`config.mk`:
```
export PLATFORM = ihp-sg13g2
export DESIGN_NAME = phys_reg_free_list_flat
export DESIGN_NICKNAME = d
export VERILOG_FILES = /design/src/rtl/phys_reg_free_list_if.sv /design/src/rtl/phys_reg_free_list.sv /design/src/flat_wrapper.sv
export SDC_FILE = /design/constraint.sdc
export NUM_CORES = 1
export LEC_CHECK = 0
export BUFFER_PORTS_ARGS = -buffer_cell sg13g2_buf_2
export CORE_MARGIN = 20
export CORE_UTILIZATION = 55
export DETAILED_ROUTE_END_ITERATION = 10
export PLACE_DENSITY = 0.75
export SLEW_MARGIN = 20
export SYNTH_ARGS = -nofsm -noshare
export SYNTH_HDL_FRONTEND = slang
export SYNTH_SLANG_ARGS = --single-unit
```
`constraint.sdc`:
```
create_clock -name clk -period 4.57 [get_ports clk]
set_clock_uncertainty 0.1 [all_clocks]
set_input_delay 0.457 -clock clk [delete_from_list [all_inputs] [get_ports clk]]
set_output_delay 0.457 -clock clk [all_outputs]
set_load 0.01 [all_outputs]
```
`src/rtl/phys_reg_free_list_if.sv`:
```
// Rename/commit port bundle of the physical register free list.
interface phys_reg_free_list_if;
  localparam int unsigned PREG_W = 6;

  logic              alloc_req;
  logic              alloc_valid;
  logic [PREG_W-1:0] alloc_preg;
  logic              free_valid;
  logic [PREG_W-1:0] free_preg;
  logic              ckpt_save;
  logic              ckpt_restore;
  logic [PREG_W-1:0] free_count;
  logic              error;

  // Rename/commit side.
  modport master (
    output alloc_req, free_valid, free_preg, ckpt_save, ckpt_restore,
    input  alloc_valid, alloc_preg, free_count, error
  );

  // Free list side.
  modport slave (
    input  alloc_req, free_valid, free_preg, ckpt_save, ckpt_restore,
    output alloc_valid, alloc_preg, free_count, error
  );
endinterface

```
`src/rtl/phys_reg_free_list.sv`:
```
// Circular free list of physical registers with a single head checkpoint
// for one-cycle branch mispredict recovery.
module phys_reg_free_list #(
  parameter int unsigned DEPTH      = 32,
  parameter int unsigned FIRST_FREE = 32
) (
  input  logic                 clk,
  input  logic                 rst,
  phys_reg_free_list_if.slave  bus
);
  localparam int unsigned PREG_W = 6;
  localparam int unsigned PTR_W  = 6;
  localparam int unsigned IDX_W  = 5;
  localparam logic [PTR_W-1:0] DEPTH_P = PTR_W'(DEPTH);
  localparam logic [PTR_W-1:0] ONE_P   = PTR_W'(1);

  logic [PREG_W-1:0] entries [DEPTH];

  logic [PTR_W-1:0]  head;
  logic [PTR_W-1:0]  tail;
  logic [PTR_W-1:0]  ckpt_head;
  logic [PTR_W-1:0]  free_count;
  logic              error;

  logic [PTR_W-1:0]  head_nxt;
  logic [PTR_W-1:0]  tail_nxt;
  logic [PTR_W-1:0]  ckpt_nxt;
  logic [PTR_W-1:0]  count;
  logic [PTR_W-1:0]  count_nxt;
  logic [PTR_W-1:0]  restore_span;
  logic              error_nxt;
  logic              alloc_fire;
  logic              wr_en;
  logic [IDX_W-1:0]  wr_idx;

  // Occupancy from the wrap-bit pointers.
  assign count = tail - head;

  // Grant is combinational; a restore cycle never grants.
  assign bus.alloc_valid = (count != '0) && !bus.ckpt_restore;
  assign bus.alloc_preg  = entries[head[IDX_W-1:0]];
  assign bus.free_count  = free_count;
  assign bus.error       = error;

  // Next-state pointers, checkpoint and protocol error.
  always_comb begin
    head_nxt     = head;
    tail_nxt     = tail;
    ckpt_nxt     = ckpt_head;
    error_nxt    = error;
    wr_en        = 1'b0;
    wr_idx       = tail[IDX_W-1:0];
    alloc_fire   = bus.alloc_req && bus.alloc_valid;
    restore_span = '0;

    if (bus.ckpt_restore) begin
      head_nxt = ckpt_head;
    end else if (alloc_fire) begin
      head_nxt = head + ONE_P;
    end

    // Full is judged on the pre-edge count; returning the zero reg is illegal.
    if (bus.free_valid) begin
      if ((count == DEPTH_P) || (bus.free_preg == '0)) begin
        error_nxt = 1'b1;
      end else begin
        wr_en    = 1'b1;
        tail_nxt = tail + ONE_P;
      end
    end

    // Snapshot the post-alloc head; a concurrent restore takes precedence.
    if (bus.ckpt_save && !bus.ckpt_restore) begin
      ckpt_nxt = head_nxt;
    end

    // More regs returned than were speculatively allocated since the snapshot.
    restore_span = tail_nxt - ckpt_head;
    if (bus.ckpt_restore && (restore_span > DEPTH_P)) begin
      error_nxt = 1'b1;
    end

    count_nxt = tail_nxt - head_nxt;
  end

  // Pointer, checkpoint, count and sticky error registers.
  always_ff @(posedge clk or posedge rst) begin
    if (rst) begin
      head       <= '0;
      tail       <= DEPTH_P;
      ckpt_head  <= '0;
      free_count <= DEPTH_P;
      error      <= 1'b0;
    end else begin
      head       <= head_nxt;
      tail       <= tail_nxt;
      ckpt_head  <= ckpt_nxt;
      free_count <= count_nxt;
      error      <= error_nxt;
    end
  end

  // Free list storage; reset loads the identity of the non-architectural regs.
  always_ff @(posedge clk or posedge rst) begin
    if (rst) begin
      for (int unsigned i = 0; i < DEPTH; i++) begin
        entries[IDX_W'(i)] <= PREG_W'(FIRST_FREE + i);
      end
    end else if (wr_en) begin
      entries[wr_idx] <= bus.free_preg;
    end
  end
endmodule
```
`src/flat_wrapper.sv`:
```
// flat-port wrapper written by rule: the top's interface ports become plain ports
module phys_reg_free_list_flat 
#(
  parameter int unsigned DEPTH      = 32,
  parameter int unsigned FIRST_FREE = 32
)
  (clk, rst, bus_alloc_req, bus_free_valid, bus_free_preg, bus_ckpt_save, bus_ckpt_restore, bus_alloc_valid, bus_alloc_preg, bus_free_count, bus_error);
  phys_reg_free_list_if bus_i ();
  input  logic clk;
  input  logic rst;
  input wire logic [$bits(bus_i.alloc_req)-1:0] bus_alloc_req;
  input wire logic [$bits(bus_i.free_valid)-1:0] bus_free_valid;
  input wire logic [$bits(bus_i.free_preg)-1:0] bus_free_preg;
  input wire logic [$bits(bus_i.ckpt_save)-1:0] bus_ckpt_save;
  input wire logic [$bits(bus_i.ckpt_restore)-1:0] bus_ckpt_restore;
  output wire logic [$bits(bus_i.alloc_valid)-1:0] bus_alloc_valid;
  output wire logic [$bits(bus_i.alloc_preg)-1:0] bus_alloc_preg;
  output wire logic [$bits(bus_i.free_count)-1:0] bus_free_count;
  output wire logic [$bits(bus_i.error)-1:0] bus_error;
  assign bus_i.alloc_req = bus_alloc_req;
  assign bus_i.free_valid = bus_free_valid;
  assign bus_i.free_preg = bus_free_preg;
  assign bus_i.ckpt_save = bus_ckpt_save;
  assign bus_i.ckpt_restore = bus_ckpt_restore;
  assign bus_alloc_valid = bus_i.alloc_valid;
  assign bus_alloc_preg = bus_i.alloc_preg;
  assign bus_free_count = bus_i.free_count;
  assign bus_error = bus_i.error;
  phys_reg_free_list #(.DEPTH(DEPTH), .FIRST_FREE(FIRST_FREE)) u_core (.clk(clk), .rst(rst), .bus(bus_i));
endmodule
```
==> metrics, run 1 <==
# nets final=between 1000 and 1500; Hold Buf Count CTS=0; # setup viols final=0; Clock Latency Late Sink=0.30 ns; register area share after synthesis=0.533; root buf cell=buf_8; Routed wire per std cell=33.0 um; slew margin rel.=0.792; Metal4 WL=roughly 1700 um; RSZ-0062 raised after global routing=false; register area=between 10000 and 15000 um^2; Main synth FF type=dfrbpq_1; Final Hold Viols=0; yosys warns=1; CTS Buffer Depth=3; type of the worst min-delay path=reg2reg; CP arrival=between 3 and 4 ns; share of synthesized area spent on multiplexers=0.156; area of the die=~53000 um^2; PD cells=around 370 nW/um^2; vias in the first global route=8375; most common cell after layout, fill and taps aside=dfrbpq_1; Slowest-stage cell, CP=a221oi_1; ANT nets after route=0; max-slew violations=0; Compound-Gate Fraction of Synth Area=0.104; fill cell count=1691; status=finished, final reports clean; VDD IR max=approximately 8.1 mV; CTS tree=built; gr ovfl total=0; worst setup path class=reg2reg; number of max-cap violations=0; post-layout util=0.618; drt initial violations=about 340; syn_area_per_cell=19.1 um^2; TritonCTS buffer count=33; Tmin final=around 3.2 ns; drt pass-1 iters=4; most frequent cells in the layout=217 x dfrbpq_1, 178 x nand2_1, 160 x o21ai_1; CTS sink count=about 220; delay-heaviest family, CP=compound AO/OA/AOI/OAI gates; simple-gate area share of the yosys netlist=0.135; input/output buffers=25; most used cell, CP=buf_1; Cells after Synth=1043; hold depth=2; CORE AREA=about 35000 um^2; via/cell ratio=slightly above 7; final cycle utilization of the critical path=0.694; Leak=between 900 and 1000 nW; post-CTS resize count=0; Worst Path Buf+Inv=4; post-detail-place hpwl=roughly 28000 um; clock-pin slew on the worst setup and hold paths=roughly 0.030 ns; largest family of logic cells by synthesized area=multiplexers; Rows=49; overall routed net length=37200 um; WL Metal3=16800 um; worst-margin pin slew=approximately 0.52 ns; Routability Congestion=0.516; Tap Cells=0; share of cells above drive strength 1=0.0619; Achievable Freq=~320 MHz; TNS Setup=0 ns; Crit Path Max Fanout=7; initial antenna violation count=0; syn nets=around 1100; GRT Util Overall=0.0919; xor/xnor share of the synthesized area=0.0247; # DRC=0; Unique masters post-synth=35; Area Overhead vs Synth=9.06%; critical path required time=between 4 and 5 ns; Critical Path Sink Type=register; crit path launch type=register; I/O pin count=26; Starting Density=0.566; Ant. Diodes=0; Metal2 wire length=approximately 19000 um; #FFs+latches synth=roughly 220; CTS HTree Levels=2; Worst path depth=16; reg2reg path depth=16; routed vias=around 8100; Critical Path Max Stage Delay=between 0.3 and 0.4 ns; Multi-input gate area=between 8000 and 9000 um^2; Syn Std Cell Area=approximately 20000 um^2; Die Ht=between 200 and 250 um; die width=between 200 and 250 um; CP cell instances=buf_1 -> nor2b_1 -> o21ai_1 -> and3_1 -> a221oi_1 -> o21ai_1 -> buf_1 -> buf_1 -> nor3_2 -> xnor2_1 -> inv_4 -> nand4_1 -> a21oi_1 -> nor4_2 -> a21o_1 -> nand4_1; max-fanout violation count=0; setup bufs post-CTS=0; first-pass GRT wire length=58500 um; largest net degree at the start of global routing=9
layer usage:
metal	global-route usage	share of wire
Metal2	0.228	0.50
Metal5	0	0.0012
Metal3	0.146	0.45
Metal4	0.00253	0.045
worst paths after layout:
kind	start	to	slack (ns)
max in group asynchronous	rst	u_core.ckpt_head[1]	2.96
worst min register to register	u_core.entries[116]	u_core.entries[116]	0.18
worst max-delay path	u_core.head[3]	u_core.bus.free_count[5]	1.40
worst min-delay path	u_core.entries[116]	u_core.entries[116]	0.18
worst max register to register	u_core.head[3]	u_core.bus.free_count[5]	1.40
min in group asynchronous	rst	u_core.entries[162]	0.54
state kept, by name, indices dropped and copies added, names as in the netlist:
signal and count:
u_core.tail 6, u_core.ckpt_head 6, u_core.head 6, u_core.bus.free_count 6
u_core.bus.error 1, u_core.entries 192
cells in the mapped netlist, drive strengths merged, types with 5 or more instances:
cell	count	share of area
o21ai	160	0.073
nand3	17	0.0077
dfrbpq	217	0.53
xor2	15	0.011
inv	24	0.0070
nor3	12	0.0069
mux2	68	0.062
buf	103	0.040
nor2	49	0.018
a21oi	44	0.020
a21o	5	0.0032
xnor2	19	0.014
nand2b	8	0.0039
nor4	5	0.0044
and2	12	0.0055
mux4	49	0.094
a221oi	8	0.0058
nor2b	20	0.0091
nand4	11	0.0060
nand2	178	0.065
tightest hold or removal path: stages (launching register included):
cell,delay (ns)
dfrbpq_1,0.17
nand2_1,0.04
o21ai_1,0.04
report_power, final:
group	switching [W]	internal, W	total [W]
Clock	0.000540	0.000997	0.00154
Combinational	0.00125	0.00121	0.00246
Sequential	0.000297	0.00369	0.00399
Total	0.00209	0.00590	0.00798
area by class of cell:
| type | count | share of cell area |
|---|---|---|
| Clock buffer | 34 | 0.0659 |
| Clock inverter | 1 | 0.000250 |
| Timing Repair Buffer | 155 | 0.0538 |
| Inverter | 24 | 0.00642 |
| Multi-Input combinational cell | 699 | 0.385 |
| Sequential cell | 217 | 0.489 |
cell families after synthesis:
kind of cell           after synthesis
buffers and inverters              127
AND/OR/NAND/NOR                    327
flip-flops                         217
multiplexers                       117
AO/OA/AOI/OAI                      221
XOR/XNOR                            34
metrics by stage:
step | std cells | setup slack, ns | hold slack [ns] | power [W] | cell area (um^2)
finish | 1130 | 1.40 | 0.179 | 0.00798 | 21700
global route | 1130 | 1.15 | 0.195 | 0.00832 | 21700
CTS | 1130 | 1.44 | 0.182 | 0.00798 | 21700
detailed placement | 1095 | 1.45 | 0.175 | 0.00644 | 20300
global placement | 1095 | 1.59 | 0.170 | 0.00638 | 20300
floorplan | 1043 | 0.131 | 0.160 | 0.00584 | 19900
No activity file was read; power rests on OpenSTA's default activity.
==> run 2: changes to the inputs <==
--- a/config.mk
+++ b/config.mk
@@ -5,6 +5,7 @@
 export SDC_FILE = /design/constraint.sdc
 export NUM_CORES = 1
 export LEC_CHECK = 0
+export ABC_AREA = 1
 export BUFFER_PORTS_ARGS = -buffer_cell sg13g2_buf_2
 export CORE_MARGIN = 20
 export CORE_UTILIZATION = 55
==> constraint.sdc (replaced) <==
create_clock -name clk -period 2.7 [get_ports clk]
set_clock_uncertainty 0.1 [all_clocks]
set_input_delay 0.27 -clock clk [delete_from_list [all_inputs] [get_ports clk]]
set_output_delay 0.27 -clock clk [all_outputs]
set_load 0.01 [all_outputs]
==> metrics, run 2 <==
type of the worst min-delay path=in2reg (was reg2reg); GRT Util Overall=0.0984 (was 0.0919); routed vias=9273 (was 8147); crit path launch type=register (unchanged); Place WS=0.241 ns (was 1.45 ns); drt pass-1 iters=4 (unchanged); RSZ-0062 raised after global routing=false (unchanged); VDD IR max=18.9 mV (was 8.09 mV); synth cell count leaders=304 x nand2_1, 278 x o21ai_1, 217 x dfrbpq_1, 98 x a21oi_1, 91 x buf_1 (was 217 x dfrbpq_1, 178 x nand2_1, 160 x o21ai_1, 90 x buf_1, 68 x mux2_1); CTS Buffer Depth=3 (unchanged); most common cell in the netlist=nand2_1 (was dfrbpq_1); input/output buffers=25 (unchanged); Rows=49 (unchanged); number of flip-flops in the largest register=192 (unchanged); #FFs+latches synth=217 (unchanged); CTS sink count=217 (unchanged); via/cell ratio=6.70 (was 7.21); slew margin rel.=0.767 (was 0.792); Hold EP=u_core.entries[12] (was u_core.entries[116]); overall routed net length=39100 um (was 37200 um); reg2reg path depth=22 (was 16); hold depth=2 (unchanged); Ant. Diodes=0 (unchanged); Syn Std Cell Area=19600 um^2 (was 19900 um^2); CTS tree=built (unchanged); post-synth top area share=0.542 (was 0.533); critical path required time=2.33 ns (was 4.64 ns); Main synth FF type=dfrbpq_1 (unchanged); ANT nets after route=0 (unchanged); largest net degree at the start of global routing=9 (unchanged); first-pass GRT wire length=61100 um (was 58500 um); initial antenna violation count=0 (unchanged); Metal4 WL=1690 um (was 1670 um); dominant cells by area after synthesis=dfrbpq_1 54%, o21ai_1 13%, nand2_1 11%, a21oi_1 4.5%, buf_1 3.4% (was dfrbpq_1 53%, mux4_1 9.4%, o21ai_1 7.3%, nand2_1 6.5%, mux2_1 6.2%); # DRC=0 (unchanged); most frequent cells in the layout=304 x nand2_1, 278 x o21ai_1, 217 x dfrbpq_1 (was 217 x dfrbpq_1, 178 x nand2_1, 160 x o21ai_1); die width=229 um (was 230 um); area of the die=52400 um^2 (was 53100 um^2); R2R Setup Slk=0.24 ns (was 1.40 ns); number of max-cap violations=0 (unchanged); vias in the first global route=9153 (was 8375); clock-pin slew on the worst setup and hold paths=0.03 ns (about the same); Largest Register=u_core.entries (unchanged); # nets final=1397 (was 1142); worst-margin pin slew=0.584 ns (was 0.522 ns); root buf cell=buf_8 (unchanged); TNS Setup=0 ns (unchanged); Yosys top cell by area=dfrbpq_1 (unchanged); status=finished, final reports clean (unchanged); register area share after synthesis=0.542 (was 0.533); post-detail-place hpwl=29100 um (was 28000 um); CTS HTree Levels=2 (unchanged); max-fanout violation count=0 (unchanged); CORE AREA=34900 um^2 (was 35200 um^2); Achievable Freq=~400 MHz; R2R Path End=u_core.bus.free_count[5] (unchanged); crit path from=u_core.head[2] (was u_core.head[3]); # setup viols final=0 (unchanged); Leak=964 nW (was 989 nW); Tap Cells=0 (unchanged); Unique masters post-synth=35 (unchanged); most common cell after layout, fill and taps aside=nand2_1 (was dfrbpq_1); I/O pin count=26 (unchanged); Tmin final=between 2 and 3 ns; Routability Congestion=0.484 (was 0.516); drt initial violations=573 (was 344); Clock Latency Late Sink=0.30 ns (about the same); TritonCTS buffer count=33 (unchanged); Critical Path Sink Type=output port (was register); share of cells above drive strength 1=0.0693 (was 0.0619); min-delay src=bus_free_preg[0] (was u_core.entries[116]); Cells after Synth=1270 (was 1043); Metal2 wire length=19600 um (was 18700 um); setup ws final=0.182 ns (was 1.40 ns); CP arrival=2.15 ns (was 3.25 ns); Starting Density=0.562 (was 0.566); max-slew violations=0 (unchanged); yosys warns=1 (unchanged); syn nets=1282 (was 1055); gr ovfl total=0 (unchanged); final cycle utilization of the critical path=0.933; Die Ht=229 um (was 230 um); Routed wire per std cell=28.2 um (was 33.0 um); Crit Path Max Fanout=8 (was 7); WL Metal3=17800 um (was 16800 um); PD cells=568 nW/um^2 (was 367 nW/um^2); R2R Path Start=u_core.tail[2] (was u_core.head[3]); Final Hold Viols=0 (unchanged); Area Overhead vs Synth=9.92% (was 9.06%); syn_area_per_cell=15.4 um^2 (was 19.1 um^2); worst setup path class=reg2out (was reg2reg)
-- run 2: cell count changes in the layout (fill, tap and decap cells not counted), sizes merged, moves of 8 or more --
cell    delta
a21oi     +56
a22oi     +11
buf       +26
inv       +48
mux2      -63
mux4      -49
nand2    +139
nand2b    +11
nand3     +29
nand4      -8
nor2      -14
nor2b     -13
o21ai    +118
xor2       -9
-- run 2: layout make-up --
type                            count  area [um^2]
Inverter                           72          430
Timing Repair Buffer              181         1370
Fill cell                        1791        13400
Multi-Input combinational cell    880         7700
Clock inverter                      1         5.44
Sequential cell                   217        10600
Clock buffer                       34         1430
-- run 2: logic make-up after synthesis --
| family | count (synthesis) | synth area share |
|---|---|---|
| and+or+nand+nor | 451 | 0.182 |
| AOI/OAI and AO/OA | 403 | 0.190 |
| DFF | 217 | 0.542 |
| buffers and inverters | 173 | 0.0662 |
| xor gates and xnor gates | 21 | 0.0155 |
| muxes | 5 | 0.00462 |
-- run 2: timing repair --
item | in CTS | in global routing
hold buffers | 0 | 0
endpoints found under the setup margin | 0 | 5
setup buffers | 0 | 4
resized for setup | 0 | 4
-- run 2: stage by stage --
stage	total power (W)	utilization	instance area [um^2]	instances	hold slack, ns
3_5_place_dp	0.00958	0.575	20100	1346	0.179
4_1_cts	0.0122	0.616	21500	1381	0.0237
5_1_grt	0.0128	0.617	21600	1385	0.0384
6_report	0.0122	0.617	21600	1385	0.0520
3_3_place_gp	0.00949	0.575	20100	1346	0.175
2_1_floorplan	0.00875	-	19600	1270	0.166
-- run 2: where the power goes --
group / internal, W / total, W / switching, W
combinational: 0.00112 / 0.00299 / 0.00186
sequential: 0.00617 / 0.00665 / 0.000478
clock: 0.00169 / 0.00261 / 0.000919
-- run 2: worst max-delay path, stage by stage, from the launching register on --
cell	delay (ns)
dfrbpq_1	0.26
inv_2	0.12
buf_1	0.20
buf_1	0.22
buf_1	0.19
o21ai_1	0.14
a21oi_1	0.07
o21ai_1	0.16
a21oi_1	0.10
a21oi_1	0.12
a21oi_1	0.15
buf_2	0.12
-- run 2: how the worst max path moves through the flow --
stage,end,cells past startpoint
floorplan,u_core.bus.error,1
global placement,u_core.bus.error,22
detailed placement,u_core.bus.error,22
CTS,bus_alloc_preg[3],12
global route,bus_alloc_preg[5],12
finish,bus_alloc_preg[4],11
-- run 2: layer usage --
metal,global-route usage,part of all wire
Metal2,0.242,0.50
Metal3,0.159,0.46
Metal4,0.00110,0.043
Metal5,0,0.000077
==> run 3: changes to the inputs <==
--- a/config.mk
+++ b/config.mk
@@ -7,6 +7,7 @@
 export LEC_CHECK = 0
 export ABC_AREA = 1
 export BUFFER_PORTS_ARGS = -buffer_cell sg13g2_buf_2
+export CORE_ASPECT_RATIO = 2
 export CORE_MARGIN = 20
 export CORE_UTILIZATION = 55
 export DETAILED_ROUTE_END_ITERATION = 10
==> metrics, run 3 (synthesized netlist as in run 2, its figures left out) <==
setup ws final=0.161 ns (was 0.182 ns); crit path launch type=register (unchanged); clock-pin slew on the worst setup and hold paths=0.03 ns (about the same); TNS Setup=0 ns (unchanged); first-pass GRT wire length=63800 um (was 61100 um); min-delay src=bus_free_preg[3] (was bus_free_preg[0]); via/cell ratio=6.90 (was 6.70); type of the worst min-delay path=in2reg (unchanged); largest net degree at the start of global routing=9 (unchanged); drt initial violations=697 (was 573); CORE AREA=34700 um^2 (was 34900 um^2); Slowest-stage cell, CP=nand3_1 (was dfrbpq_1); PD cells=568 nW/um^2 (about the same); Routed wire per std cell=29.9 um (was 28.2 um); most common cell after layout, fill and taps aside=nand2_1 (unchanged); initial antenna violation count=0 (unchanged); Crit Path Max Fanout=8 (unchanged); Logic pwr share=0.246 (was 0.244); Place WS=0.176 ns (was 0.241 ns); CTS tree=built (unchanged); GRT Util Overall=0.104 (was 0.0984); reg2reg path depth=17 (was 22); VDD IR max=7.21 mV (was 18.9 mV); Final Hold Viols=0 (unchanged); Starting Density=0.566 (was 0.562); die width=174 um (was 229 um); critical path required time=2.33 ns (about the same); TritonCTS buffer count=33 (unchanged); R2R Path Start=u_core.tail[2] (unchanged); Die Ht=307 um (was 229 um); Tmin final=2.54 ns (was 2.52 ns); Critical Path Sink Type=output port (unchanged); I/O pin count=26 (unchanged); RSZ-0062 raised after global routing=false (unchanged); status=finished, final reports clean (unchanged); vias in the first global route=8980 (was 9153); post-detail-place hpwl=31800 um (was 29100 um); Critical Path Max Stage Delay=0.23 ns (was 0.26 ns); Int Power=0.00899 W (was 0.00898 W); CTS sink count=217 (unchanged); # setup viols final=0 (unchanged); worst-margin pin slew=0.443 ns (was 0.584 ns); Achievable Freq=394 MHz (was 397 MHz); max-slew violations=0 (unchanged); CP arrival=2.17 ns (was 2.15 ns); Hold EP=u_core.entries[99] (was u_core.entries[12]); number of flip-flops in the largest register=192 (unchanged); Ant. Diodes=0 (unchanged); hold depth=2 (unchanged); input/output buffers=25 (unchanged); # DRC=0 (unchanged); gr ovfl total=0 (unchanged); most frequent cells in the layout=304 x nand2_1, 278 x o21ai_1, 217 x dfrbpq_1 (unchanged); Leak=940 nW (was 964 nW); area of the die=53300 um^2 (was 52400 um^2); NetSw=0.00329 W (was 0.00326 W); CP cell instances=buf_1 -> buf_2 -> buf_2 -> buf_1 -> buf_1 -> a21oi_1 -> o21ai_1 -> nand3_1 -> nand3_1 -> a21oi_1 -> or2_1 -> buf_2 (was inv_2 -> buf_1 -> buf_1 -> buf_1 -> o21ai_1 -> a21oi_1 -> o21ai_1 -> a21oi_1 -> a21oi_1 -> a21oi_1 -> buf_2); # nets final=1404 (was 1397); R2R Setup Slk=0.19 ns (was 0.24 ns); Largest Register=u_core.entries (unchanged); part of the power in registers=0.541 (was 0.543); root buf cell=buf_8 (unchanged); Non-Filler Instances=1392 (was 1385); CTS Buffer Depth=3 (unchanged); Tap Cells=0 (unchanged); Cells after DPL=1353 (was 1346); total power=0.0123 W (was 0.0122 W); routed vias=9598 (was 9273); slew margin rel.=0.823 (was 0.767); Area Overhead vs Synth=10.3% (was 9.92%); Rows=69 (was 49); fill cell count=1790 (was 1791); final cycle utilization of the critical path=0.940 (was 0.933); overall routed net length=41600 um (was 39100 um); Clock Latency Late Sink=0.30 ns (about the same); Routability Congestion=0.495 (was 0.484); ANT nets after route=0 (unchanged); CTS HTree Levels=2 (unchanged); share of cells above drive strength 1=0.0711 (was 0.0693); number of max-cap violations=0 (unchanged); drt pass-1 iters=5 (was 4); worst setup path class=reg2out (unchanged); max-fanout violation count=0 (unchanged); R2R Path End=u_core.entries[19] (was u_core.bus.free_count[5]); switching fraction of total power=0.268 (was 0.266); clock power share=0.212 (was 0.213)
## run 3: changes by cell type in the layout (fill, tap and decap cells not counted), sizes merged
cell	change
buf	+7
## run 3: per-layer routing
layer   wire length [um]  global-route usage  up-vias
Metal4              2950             0.00760        0
Metal2             23000               0.302     4586
Metal1                 -                   -     4641
Metal5                 0                   0        -
Metal3             15600               0.131      371
## run 3: worst max-delay path by stage
stage | startpoint | slack (ns) | depth (start not counted) | to
2_1_floorplan | rst | 0.26 | 1 | u_core.bus.error
6_report | u_core.head[2] | 0.16 | 12 | bus_alloc_preg[1]
4_1_cts | u_core.head[0] | 0.005 | 12 | bus_alloc_preg[3]
5_1_grt | u_core.head[2] | 0.01 | 12 | bus_alloc_preg[4]
3_3_place_gp | u_core.tail[2] | 0.28 | 22 | u_core.bus.error
3_5_place_dp | u_core.tail[2] | 0.18 | 22 | u_core.bus.error
## run 3: through the flow
| step | hold slack, ns | instance area, um^2 | util |
|---|---|---|---|
| 2_1_floorplan | 0.166 | 19600 | - |
| 3_3_place_gp | 0.176 | 20200 | 0.581 |
| 3_5_place_dp | 0.179 | 20200 | 0.581 |
| 4_1_cts | 0.0813 | 21600 | 0.623 |
| 5_1_grt | 0.0784 | 21600 | 0.624 |
| 6_report | 0.0976 | 21600 | 0.624 |
## run 3: repair_timing
item | CTS | global route
setup endpoints to repair | 0 | 9
setup buffers | 0 | 4
gates resized for setup | 0 | 5
hold buffers | 0 | 0
## run 3: cell type report
| type | count | area, um^2 | area share |
|---|---|---|---|
| Sequential cell | 217 | 10600 | 0.491 |
| Multi-Input combinational cell | 880 | 7690 | 0.356 |
| Timing Repair Buffer | 188 | 1440 | 0.0668 |
| Clock buffer | 34 | 1430 | 0.0663 |
| Inverter | 72 | 430 | 0.0199 |
| Clock inverter | 1 | 5.44 | 0.000252 |
## run 3: power by group through the flow
| stage | clock [W] | sequential (W) | combinational (W) |
|---|---|---|---|
| final | 0.00261 | 0.00665 | 0.00302 |
| after global routing | 0.00271 | 0.00673 | 0.00338 |
| after CTS | 0.00261 | 0.00665 | 0.00299 |
| after detailed placement | 0 | 0.00667 | 0.00296 |
| after global placement | 0 | 0.00664 | 0.00289 |
| after floorplan | 0 | 0.00653 | 0.00222 |
## run 3: critical path: cells and delay by family, from the launching register on
family | cells | cell delay [ns]
compound gates | 3 | 0.23
buf+inv | 6 | 0.98
flops | 1 | 0.22
simple gates | 3 | 0.46
